<file path="src/rtl/imem_loader.sv">
// -----------------------------------------------------------------------------
// imem_loader
//
// Boot-time program loader and port sequencer for a single-port instruction
// memory. After reset it accepts a stream of 32-bit instruction words and
// writes them to consecutive word addresses. If the program is shorter than the
// memory, the remaining tail is padded with FILL_WORD. It then releases the
// core (o_cpu_run) and hands the memory address port over to the fetch PC.
//
// Ports
//   i_clk           rising-edge clock
//   i_reset         asynchronous assert, active-high
//   i_load_valid    load stream word valid
//   o_load_ready    loader accepts a word this cycle (LOAD state only)
//   i_load_data     instruction word
//   i_load_last     final word of the program (sampled only on handshake)
//   i_pc            core fetch byte address
//   o_imem_we       memory write enable (memory writes on posedge i_clk)
//   o_imem_addr     memory word address, shared by loader writes and fetch
//   o_imem_wdata    memory write data
//   o_cpu_run       core may fetch/execute; 0 holds the core stalled
//   o_fetch_fault   pc is misaligned or beyond DEPTH words (only while running)
//   o_words_loaded  number of program words accepted from the stream
// -----------------------------------------------------------------------------
module imem_loader #(
    parameter int          DEPTH     = 8,
    parameter int          AW        = $clog2(DEPTH),
    parameter logic [31:0] FILL_WORD = 32'h0000_0013
) (
    input  logic          i_clk,
    input  logic          i_reset,
    input  logic          i_load_valid,
    output logic          o_load_ready,
    input  logic [31:0]   i_load_data,
    input  logic          i_load_last,
    input  logic [31:0]   i_pc,
    output logic          o_imem_we,
    output logic [AW-1:0] o_imem_addr,
    output logic [31:0]   o_imem_wdata,
    output logic          o_cpu_run,
    output logic          o_fetch_fault,
    output logic [AW:0]   o_words_loaded
);

    typedef enum logic [1:0] {
        ST_LOAD = 2'd0,
        ST_FILL = 2'd1,
        ST_RUN  = 2'd2
    } state_t;

    state_t        r_state;
    state_t        w_state_next;
    logic [AW-1:0] r_wr_ptr;
    logic [AW:0]   r_words_loaded;
    logic          r_cpu_run;

    logic          w_handshake;
    logic          w_ptr_at_end;
    logic          w_ptr_adv;

    assign w_handshake  = (r_state == ST_LOAD) & i_load_valid;
    assign w_ptr_at_end = (r_wr_ptr == AW'(DEPTH - 1));
    // Every LOAD handshake and every FILL cycle consumes exactly one word slot.
    assign w_ptr_adv    = w_handshake | (r_state == ST_FILL);

    // -------------------------------------------------------------------------
    // State register
    // -------------------------------------------------------------------------
    always_ff @(posedge i_clk or posedge i_reset) begin
        if (i_reset) begin
            r_state <= ST_LOAD;
        end else begin
            r_state <= w_state_next;
        end
    end

    // -------------------------------------------------------------------------
    // Next-state logic
    // -------------------------------------------------------------------------
    always_comb begin
        w_state_next = r_state;
        case (r_state)
            ST_LOAD: begin
                if (w_handshake) begin
                    // A word landing in the last slot fills the memory, so
                    // load_last no longer matters and no padding is needed.
                    if (w_ptr_at_end) begin
                        w_state_next = ST_RUN;
                    end else if (i_load_last) begin
                        w_state_next = ST_FILL;
                    end
                end
            end
            ST_FILL: begin
                if (w_ptr_at_end) begin
                    w_state_next = ST_RUN;
                end
            end
            ST_RUN: begin
                w_state_next = ST_RUN;
            end
            default: begin
                w_state_next = ST_LOAD;
            end
        endcase
    end

    // -------------------------------------------------------------------------
    // Datapath registers: write pointer, accepted-word counter, run flag
    // -------------------------------------------------------------------------
    always_ff @(posedge i_clk or posedge i_reset) begin
        if (i_reset) begin
            r_wr_ptr       <= '0;
            r_words_loaded <= '0;
            r_cpu_run      <= 1'b0;
        end else begin
            // DEPTH is a power of two, so the pointer wraps to 0 on its own
            // after the last slot is written.
            if (w_ptr_adv) begin
                r_wr_ptr <= r_wr_ptr + AW'(1);
            end
            if (w_handshake) begin
                r_words_loaded <= r_words_loaded + (AW+1)'(1);
            end
            // Rises in the cycle after the final memory write.
            r_cpu_run <= (w_state_next == ST_RUN);
        end
    end

    // -------------------------------------------------------------------------
    // Output logic
    // -------------------------------------------------------------------------
    always_comb begin
        o_load_ready = 1'b0;
        o_imem_we    = 1'b0;
        o_imem_addr  = r_wr_ptr;
        o_imem_wdata = i_load_data;
        case (r_state)
            ST_LOAD: begin
                o_load_ready = 1'b1;
                o_imem_we    = i_load_valid;
            end
            ST_FILL: begin
                o_imem_we    = 1'b1;
                o_imem_wdata = FILL_WORD;
            end
            ST_RUN: begin
                // Fetch owns the address port; word address from the byte PC.
                o_imem_addr  = i_pc[AW+1:2];
            end
            default: begin
                o_load_ready = 1'b0;
            end
        endcase
    end

    // The address still follows the PC on a fault; the core decides what to do.
    assign o_fetch_fault  = r_cpu_run &
                            ((i_pc[1:0] != 2'b00) | (i_pc[31:AW+2] != '0));
    assign o_cpu_run      = r_cpu_run;
    assign o_words_loaded = r_words_loaded;

endmodule

</file>
<file path="config.mk">
export PLATFORM = asap7
export DESIGN_NAME = imem_loader
export DESIGN_NICKNAME = d
export VERILOG_FILES = /design/src/rtl/imem_loader.sv
export SDC_FILE = /design/constraint.sdc
export NUM_CORES = 1
export LEC_CHECK = 0
export BUFFER_PORTS_ARGS = -buffer_cell BUFx3_ASAP7_75t_R
export CAP_MARGIN = 15
export CORE_MARGIN = 1.2
export CORE_UTILIZATION = 35
export CORNER = TC
export CTS_BUF_LIST = BUFx16f_ASAP7_75t_R
export DETAILED_ROUTE_END_ITERATION = 8
export GPL_ROUTABILITY_DRIVEN = 0
export MAX_ROUTING_LAYER = M5
export PLACE_DENSITY = 0.87
export SLEW_MARGIN = 30
export SYNTH_ARGS = -nofsm -noshare
export SYNTH_HDL_FRONTEND = slang
export SYNTH_SLANG_ARGS = --single-unit
export TNS_END_PERCENT = 5
</file>
<file path="constraint.sdc">
# times in ps, capacitances in fF
create_clock -name i_clk -period 230 [get_ports i_clk]
set_input_delay 34.5 -clock i_clk [delete_from_list [all_inputs] [get_ports i_clk]]
set_output_delay 34.5 -clock i_clk [all_outputs]
set_load 5 [all_outputs]
</file>
==> results of run 1 <==
routing by layer:
metal | vias to the layer above | share of wire | global-route usage
M1 | 552 | - | -
M7 | - | 0 | -
M5 | 0 | 0.095 | 0.04141
M3 | 145 | 0.42 | 0.1398
M2 | 638 | 0.32 | 0.1576
M4 | 49 | 0.16 | 0.04232
M6 | 0 | 0 | -
logic make-up after synthesis:
| group | count (synthesis) | share of synthesized area |
|---|---|---|
| and+or+nand+nor | 51 | 0.4120 |
| buffers and inverters | 15 | 0.1048 |
| AOI/OAI and AO/OA | 13 | 0.1157 |
| DFF | 9 | 0.2819 |
| xor gates and xnor gates | 6 | 0.08193 |
| other | 1 | 0.003614 |
final cells by class:
cell class	instances	share of cell area
well taps	42	0.04682
repair buffers	119	0.4649
inverters	10	0.02007
clock inverters	1	0.001672
tie cells	9	0.01505
flip-flops and latches	9	0.1304
clock buffers	3	0.03679
multi-input cells	70	0.2843
power groups by stage:
| stage | Combinational, uW | Clock (uW) | Sequential, uW |
|---|---|---|---|
| after floorplan | 360 | 0 | 104 |
| after global placement | 501 | 0 | 108 |
| after detailed placement | 504 | 0 | 109 |
| after CTS | 553 | 115 | 109 |
| after global routing | 600 | 118 | 110 |
| final | 581 | 115 | 108 |
through the flow:
| step | utilization | TNS, ps | total power [uW] | std cells | hold WS [ps] |
|---|---|---|---|---|---|
| after detailed placement | 0.6936 | 0 | 613.3 | 254 | 52.41 |
| after CTS | 0.7698 | -397.6 | 777.8 | 262 | 16.51 |
| after floorplan | - | 0 | 464.5 | 103 | 32.09 |
| final | 0.7910 | -208.6 | 804.7 | 263 | 16.09 |
| after global placement | 0.6936 | 0 | 609.8 | 254 | 52.07 |
| after global routing | 0.7910 | -419.3 | 828.4 | 263 | 18.10 |
synthesized netlist by cell type (all sizes together):
master      n  area share
OR3         2       0.014
AND2       31        0.23
DFFASRHQN   9        0.28
NAND2       2       0.019
OAI21       1      0.0096
OR2         1      0.0072
XNOR2       6       0.082
AO21        7       0.051
TIEHI       1      0.0036
BUF         5       0.064
NAND3       1       0.024
AND3        4       0.029
OA211       2       0.019
AO32        1      0.0096
NOR2        1      0.0072
OR4         8       0.067
OA31        1       0.018
OR5         1      0.0096
INV        10       0.041
OA21        1      0.0084
what timing repair did:
item,4_1_cts,5_1_grt
endpoints found under the setup margin,34,38
gates cloned,0,1
gates resized for setup,37,22
setup buffers,4,1
pin swaps,4,3
registers in the layout (all words and copies together) (netlist names):
name	count
o_cpu_run	1
r_state	1
r_wr_ptr	3
o_words_loaded	4
final timing paths:
check / from / to / slack, ps
min in group i_clk: i_load_last / r_state[0] / 36
min reg2reg: o_words_loaded[3] / o_words_loaded[3] / 68
max in group asynchronous: i_reset / o_words_loaded[1] / 196
max reg2reg: o_cpu_run / o_words_loaded[2] / 16
min: i_reset / o_words_loaded[0] / 16
max: o_cpu_run / o_imem_addr[0] / -16
worst register-to-register path: stages, from the launching register on:
cell         delay [ps]
DFFASRHQNx1          67
BUFx3                32
BUFx6f               22
NAND3x2              18
OR3x1                30
XNOR2x1              25
==> qor.txt, run 1 <==
Io pins: 111
Reg clk slew, reported paths: 8 ps
Cell Area, Placed: 22.93 um^2
Switch share: 0.4150
Crit path required time: 196 ps
Sequential share of the synthesized area: 0.2819
DR iter-0 viols: 7
GR Util All Layers: 0.1005
Design area: 26.16 um^2
Relative slew slack: 0.7537
Wire per inst: 1.673 um
Clk root buf: BUFx16f
CP Cell Sequence: BUFx3 -> INVx4 -> AND3x1 -> AO21x1 -> BUFx3
Status: finished, violations left
# H-tree levels: 1
DRT M2 WL: 142 um
Kind of cell adding the most delay to the critical path: flip-flops
Nets: 290
Max-cap violations: 0
Seq cells post-synth: 9
Crit. path cell count: 5
Syn_area_per_cell: 0.1274 um^2
Sequential cell area: 3.412 um^2
Tmin final: 246.1 ps
Final hold vios: 0
Layout fillers: 156
CP most frequent cell: BUFx3
Vias in the first global route: 1416
Most frequent cells in the layout: 85 x BUFx3, 28 x AND2x2, 21 x BUFx6f
DRC: 0
Share of layout cells above drive strength 1: 0.7511
Clock Path Buffers: 2
First-pass GRT wire length: 666 um
Clock sinks: 9
Die extent in x: 8.280 um
Worst setup SP type: register
Worst-Margin Slew: 78.83 ps
Pleak: 0.02572 uW
Initial Util: 0.3660
Final period utilization: 1.070
Via Count: 1384
Worst-skew pair later-pin latency: 34 ps
CTS tree: built
Failing checks: negative setup slack
Max Slew Vio Count: 0
Sw power: 334.0 uW
R2R depth: 5
P per Cell Area: 30770 nW/um^2
M4 Wirelength: 69 um
Combinational share of power: 0.722
Slowest-stage cell, CP: DFFASRHQNx1
Critical Path Max Stage Delay: 67 ps
Core Area: 33.07 um^2
Die area: 68.56 um^2
M3 WL: 185 um
Cell Area, Synth: 12.10 um^2
Total global routing overflow: 0
Num rows: 21
DR vias/cell: 5.262
Crit Path Max Fanout: 6
Post-Route Skew: 0.8487 ps
Register share of total power: 0.135
CP bufs+invs: 3
Multi-input logic area: 7.436 um^2
Setup Viol. Count Final: 37
CP arrival: 212 ps
Max rail drop VDD: 0.02004 V
Pin count of the biggest net entering global routing: 30
Number of buffers created by CTS: 3
Most common cell after layout, fill and taps aside: BUFx3
CP endpoint kind: primary output
Worst hold path type: primary input to async pin
Pre-antenna DRT Iters: 4
DP Worst Slack: 12.40 ps
RSZ-0062 raised after global routing: true
WS Path Type: register to primary output
Antenna-violating nets left: 0
Fmax: 4064 MHz
P&R area growth vs syn: 116.2%
Pint: 470.7 uW
Diode count: 0
Clock power share: 0.143
HPWL after DPL: 372.4 um
Chip Height: 8.280 um
Hold buffers post-CTS: 0
Synth Instances: 95
Synth cell types: 27
Final WL: 440 um
YS warnings: 1
I/O Buffers: 110
Fin worst setup slack: -16.08 ps
No activity file was read; power rests on OpenSTA's default activity.
==> run 2: changes to the inputs <==
--- a/config.mk
+++ b/config.mk
@@ -7,7 +7,7 @@
 export LEC_CHECK = 0
 export BUFFER_PORTS_ARGS = -buffer_cell BUFx3_ASAP7_75t_R
 export CAP_MARGIN = 15
-export CORE_MARGIN = 1.2
+export CORE_MARGIN = 1.5
 export CORE_UTILIZATION = 35
 export CORNER = TC
 export CTS_BUF_LIST = BUFx16f_ASAP7_75t_R
@@ -15,7 +15,6 @@
 export GPL_ROUTABILITY_DRIVEN = 0
 export MAX_ROUTING_LAYER = M5
 export PLACE_DENSITY = 0.87
-export SLEW_MARGIN = 30
 export SYNTH_ARGS = -nofsm -noshare
 export SYNTH_HDL_FRONTEND = slang
 export SYNTH_SLANG_ARGS = --single-unit
==> qor.txt, run 2 (same netlist as run 1, synthesis figures left out) <==
Fmax: 4051 MHz (was 4064 MHz)
Io pins: 111 (unchanged)
Wire per inst: 1.762 um (was 1.673 um)
Worst-skew pair later-pin latency: 34 ps (about the same)
Clock Path Buffers: 2 (unchanged)
First-pass GRT wire length: 693 um (was 666 um)
Kind of cell adding the most delay to the critical path: flip-flops (unchanged)
Post-Route Skew: 0.7483 ps (was 0.8487 ps)
Crit. path cell count: 4 (was 5)
Fin worst setup slack: -16.83 ps (was -16.08 ps)
DR iter-0 viols: 13 (was 7)
Final period utilization: 1.073 (was 1.070)
CTS tree: built (unchanged)
Final Power: 775.9 uW (was 804.7 uW)
Slowest-stage cell, CP: DFFASRHQNx1 (unchanged)
Die area: 78.85 um^2 (was 68.56 um^2)
R2R depth: 5 (unchanged)
CP endpoint kind: primary output (unchanged)
Relative slew slack: 0.7675 (was 0.7537)
CP arrival: 212 ps (about the same)
Clock sinks: 9 (unchanged)
Failing checks: negative setup slack (unchanged)
CP Cell Sequence: NAND2x2 -> BUFx12f -> AND2x2 -> BUFx4f (was BUFx3 -> INVx4 -> AND3x1 -> AO21x1 -> BUFx3)
DR vias/cell: 5.381 (was 5.262)
Via Count: 1399 (was 1384)
Reg2reg end: o_words_loaded[2] (unchanged)
Hold buffers post-CTS: 0 (unchanged)
Chip Height: 8.880 um (was 8.280 um)
WS Path Type: register to primary output (unchanged)
# H-tree levels: 1 (unchanged)
Status: finished, violations left (unchanged)
Crit Path Max Fanout: 29 (was 6)
Max rail drop VDD: 0.01606 V (was 0.02004 V)
Most common cell after layout, fill and taps aside: BUFx3 (unchanged)
HPWL after DPL: 402.3 um (was 372.4 um)
Total global routing overflow: 0 (unchanged)
Dpl cells: 254 (unchanged)
Number of buffers created by CTS: 3 (unchanged)
Pin count of the biggest net entering global routing: 30 (unchanged)
Num rows: 21 (unchanged)
Most frequent cells in the layout: 83 x BUFx3, 28 x AND2x2, 23 x BUFx4f (was 85 x BUFx3, 28 x AND2x2, 21 x BUFx6f)
P&R area growth vs syn: 110.6% (was 116.2%)
Nets: 287 (was 290)
Final WL: 458 um (was 440 um)
Die extent in x: 8.880 um (was 8.280 um)
DP Worst Slack: 12.13 ps (was 12.40 ps)
Core Area: 33.07 um^2 (unchanged)
Pre-antenna DRT Iters: 2 (was 4)
Reg clk slew, reported paths: 8 ps (about the same)
DRC: 0 (unchanged)
Critical Path Max Stage Delay: 78 ps (was 67 ps)
CP bufs+invs: 2 (was 3)
Initial Util: 0.3660 (unchanged)
Max reg flops: 4 (unchanged)
Vias in the first global route: 1451 (was 1416)
Worst-Margin Slew: 74.40 ps (was 78.83 ps)
Final hold vios: 0 (unchanged)
Worst hold path type: primary input to async pin (unchanged)
Worst setup SP type: register (unchanged)
Reg-to-reg slack, setup: 10 ps (was 16 ps)
Crit path required time: 196 ps (about the same)
Max Slew Vio Count: 0 (unchanged)
RR Startpoint: o_cpu_run (unchanged)
Max-cap violations: 0 (unchanged)
Antenna-violating nets left: 0 (unchanged)
GR Util All Layers: 0.09185 (was 0.1005)
Share of layout cells above drive strength 1: 0.7477 (was 0.7511)
Tmin final: 246.8 ps (was 246.1 ps)
Diode count: 0 (unchanged)
Clk root buf: BUFx16f (unchanged)
P per Cell Area: 30450 nW/um^2 (was 30770 nW/um^2)
RSZ-0062 raised after global routing: true (unchanged)
Final Instance Count excl. Fillers: 260 (was 263)
I/O Buffers: 110 (unchanged)
Pleak: 0.02434 uW (was 0.02572 uW)
Setup Viol. Count Final: 34 (was 37)
-- run 2: changes by cell type in the layout (fill, tap and decap cells not counted) --
cell	change
BUFx4f	+11
INVx4	-1
INVx2	+1
BUFx3	-2
BUFx6f	-12
-- run 2: worst max-delay path by stage --
stage | startpoint | end | slack [ps]
6_report | o_cpu_run | o_imem_wdata[11] | -17
5_1_grt | o_cpu_run | o_imem_wdata[3] | -24
4_1_cts | o_cpu_run | o_imem_addr[2] | -15
3_5_place_dp | i_pc[21] | o_fetch_fault | 12
3_3_place_gp | i_pc[21] | o_fetch_fault | 12
2_1_floorplan | o_cpu_run | o_imem_addr[0] | 7
-- run 2: metal layers --
layer  up-vias  GRT usage  routed length [um]
M1         545          -                   -
M2         625     0.1264                 142
M3         158     0.1220                 169
M4          71    0.05241                  81
M5           0    0.05172                  65
M6           0          -                   0
M7           -          -                   0
-- run 2: layout make-up --
type / instances / area (um^2)
Timing Repair Buffer: 116 / 11.52
Multi-Input combinational cell: 70 / 7.436
Tap cell: 42 / 1.225
Sequential cell: 9 / 3.412
Inverter: 10 / 0.4957
Clock inverter: 1 / 0.04374
Fill cell: 167 / 7.582
Tie cell: 9 / 0.3937
Clock buffer: 3 / 0.9623
-- run 2: per-stage QoR --
stage	utilization	hold slack, ps	setup TNS (ps)	cell area, um^2
after floorplan	-	32.09	0	12.45
after global placement	0.6936	52.05	0	22.93
after detailed placement	0.6936	52.46	0	22.93
after CTS	0.7690	16.13	-445.9	25.43
after global routing	0.7707	17.17	-694.6	25.49
final	0.7707	15.01	-472.7	25.49
-- run 2: power by group --
part / switching [uW] / internal (uW) / total [uW]
Combinational: 277 / 276 / 553
Clock: 23.4 / 90.6 / 114
Sequential: 26.2 / 82.6 / 109
-- run 2: repair_timing --
| action | CTS | global route |
|---|---|---|
| hold endpoints to repair | 0 | 0 |
| gates cloned | 0 | 0 |
| resized for setup | 42 | 1 |
| setup buffers | 2 | 0 |
| pin swaps | 6 | 2 |
| setup endpoints to repair | 34 | 37 |
==> run 3: changes to the inputs <==
--- a/config.mk
+++ b/config.mk
@@ -13,6 +13,7 @@
 export CTS_BUF_LIST = BUFx16f_ASAP7_75t_R
 export DETAILED_ROUTE_END_ITERATION = 8
 export GPL_ROUTABILITY_DRIVEN = 0
+export GPL_TIMING_DRIVEN = 0
 export MAX_ROUTING_LAYER = M5
 export PLACE_DENSITY = 0.87
 export SYNTH_ARGS = -nofsm -noshare
==> qor.txt, run 3 (same netlist as run 1, synthesis figures left out) <==
Layout fillers: 142 (was 167)
Diode count: 0 (unchanged)
Most frequent cells in the layout: 83 x BUFx3, 34 x BUFx6f, 18 x AND2x4 (was 83 x BUFx3, 28 x AND2x2, 23 x BUFx4f)
Multi-input logic area: 8.311 um^2 (was 7.436 um^2)
Pleak: 0.02912 uW (was 0.02434 uW)
Initial Util: 0.3660 (unchanged)
Worst-skew pair later-pin latency: 35 ps (was 34 ps)
Setup Viol. Count Final: 38 (was 34)
I/O Buffers: 110 (unchanged)
Clock Path Buffers: 2 (unchanged)
CTS tree: built (unchanged)
RSZ-0062 raised after global routing: true (unchanged)
P per Cell Area: 31330 nW/um^2 (was 30450 nW/um^2)
Relative slew slack: 0.7661 (was 0.7675)
Status: finished, violations left (unchanged)
Core Area: 33.07 um^2 (unchanged)
Io pins: 111 (unchanged)
First-pass GRT wire length: 714 um (was 693 um)
Combinational share of power: 0.749 (was 0.713)
Wire per inst: 1.932 um (was 1.762 um)
Nets: 292 (was 287)
Register share of total power: 0.120 (was 0.140)
Dpl cells: 255 (was 254)
Clk root buf: BUFx16f (unchanged)
Sw power: 352.1 uW (was 326.4 uW)
Die area: 78.85 um^2 (unchanged)
Final WL: 512 um (was 458 um)
Total negative slack: -537.9 ps (was -472.7 ps)
DR vias/cell: 5.415 (was 5.381)
Pin count of the biggest net entering global routing: 11 (was 30)
Max Slew Vio Count: 0 (unchanged)
Worst hold path type: primary input to async pin (unchanged)
Final period utilization: 1.089 (was 1.073)
Share of layout cells above drive strength 1: 0.7534 (was 0.7477)
Vias in the first global route: 1525 (was 1451)
Max-cap violations: 0 (unchanged)
Worst setup SP type: register (unchanged)
# H-tree levels: 1 (unchanged)
DP Worst Slack: -2.298 ps (was 12.13 ps)
Most common cell after layout, fill and taps aside: BUFx3 (unchanged)
DR iter-0 viols: 11 (was 13)
Total global routing overflow: 0 (unchanged)
Failing checks: negative setup slack (unchanged)
Fmax: 3991 MHz (was 4051 MHz)
P&R area growth vs syn: 131.8% (was 110.6%)
Max reg flops: 4 (unchanged)
CP arrival: 216 ps (was 212 ps)
Fin worst setup slack: -20.54 ps (was -16.83 ps)
Final hold vios: 0 (unchanged)
Sequential cell area: 3.412 um^2 (unchanged)
Crit Path Max Fanout: 8 (was 29)
Crit path required time: 196 ps (about the same)
Pre-antenna DRT Iters: 2 (unchanged)
Clock sinks: 9 (unchanged)
Die extent in x: 8.880 um (unchanged)
HPWL after DPL: 413.5 um (was 402.3 um)
Chip Height: 8.880 um (unchanged)
Max rail drop VDD: 0.02063 V (was 0.01606 V)
Final Instance Count excl. Fillers: 265 (was 260)
Pint: 526.9 uW (was 449.5 uW)
WS Path Type: register to primary output (unchanged)
GR Util All Layers: 0.09541 (was 0.09185)
Post-Route Skew: 0.8214 ps (was 0.7483 ps)
Via Count: 1435 (was 1399)
Switch share: 0.4006 (was 0.4206)
CP endpoint kind: primary output (unchanged)
Reg clk slew, reported paths: 8 ps (about the same)
DRC: 0 (unchanged)
Clock power share: 0.130 (was 0.147)
Antenna-violating nets left: 0 (unchanged)
Number of buffers created by CTS: 3 (unchanged)
Tmin final: 250.5 ps (was 246.8 ps)
Worst-Margin Slew: 74.86 ps (was 74.40 ps)
Hold buffers post-CTS: 0 (unchanged)
Num rows: 21 (unchanged)
[run 3: critical path: stages, from the launching register on]
cell         delay (ps)
DFFASRHQNx1          58
BUFx6f               24
INVx6                 8
NAND2x2               9
BUFx6f               23
BUFx12f              20
AND2x4               19
BUFx6f               18
[run 3: final cells by class]
type / instances / share of cell area
inverter: 10 / 0.02183
tie: 9 / 0.01403
clock inverter: 1 / 0.001559
clock buffer: 3 / 0.03430
timing repair buffer: 116 / 0.4335
multi-input combinational: 70 / 0.2963
sequential: 9 / 0.1216
buffer: 5 / 0.03326
tap: 42 / 0.04366
[run 3: per-layer routing]
layer,track usage,vias to the layer above,wire length [um],part of all wire
M1,-,555,-,-
M2,0.1283,667,159,0.31
M3,0.1324,148,212,0.41
M4,0.04874,65,75,0.15
M5,0.05550,0,65,0.13
M6,-,0,0,0
M7,-,-,0,0
[run 3: path summary, 6_finish.rpt]
check / depth (start not counted) / to / slack, ps / startpoint
worst max register to register: 5 / o_words_loaded[3] / 5 / o_cpu_run
max in group asynchronous: 2 / o_words_loaded[2] / 199 / i_reset
worst min register to register: 2 / o_words_loaded[3] / 70 / o_words_loaded[3]
worst max-delay path: 7 / o_imem_wdata[5] / -21 / r_state[0]
worst min-delay path: 2 / o_words_loaded[3] / 15 / i_reset
min in group i_clk: 3 / r_state[0] / 35 / i_load_last
[run 3: stage by stage]
stage          instance area [um^2]  power, uW  hold WS, ps  utilization
2_1_floorplan                 12.45      464.5        32.09            -
3_3_place_gp                  23.30      628.7        52.17       0.7046
3_5_place_dp                  23.30      632.6        52.18       0.7046
4_1_cts                       26.80      837.8        15.87       0.8104
5_1_grt                       28.05      904.0        17.00       0.8483
6_report                      28.05      879.0        14.80       0.8483
[run 3: power groups by stage]
stage                     clock, uW  sequential (uW)  combinational [uW]
after floorplan                   0              104                 360
after global placement            0              106                 522
after detailed placement          0              107                 526
after CTS                       115              106                 617
after global routing            117              108                 679
final                           115              106                 658
[run 3: repair_timing]
item	CTS	global route
gates cloned	0	1
endpoints found under the hold margin	0	0
setup endpoints to repair	33	40
gates resized for setup	71	21
setup buffers	5	0
pin swaps	0	2
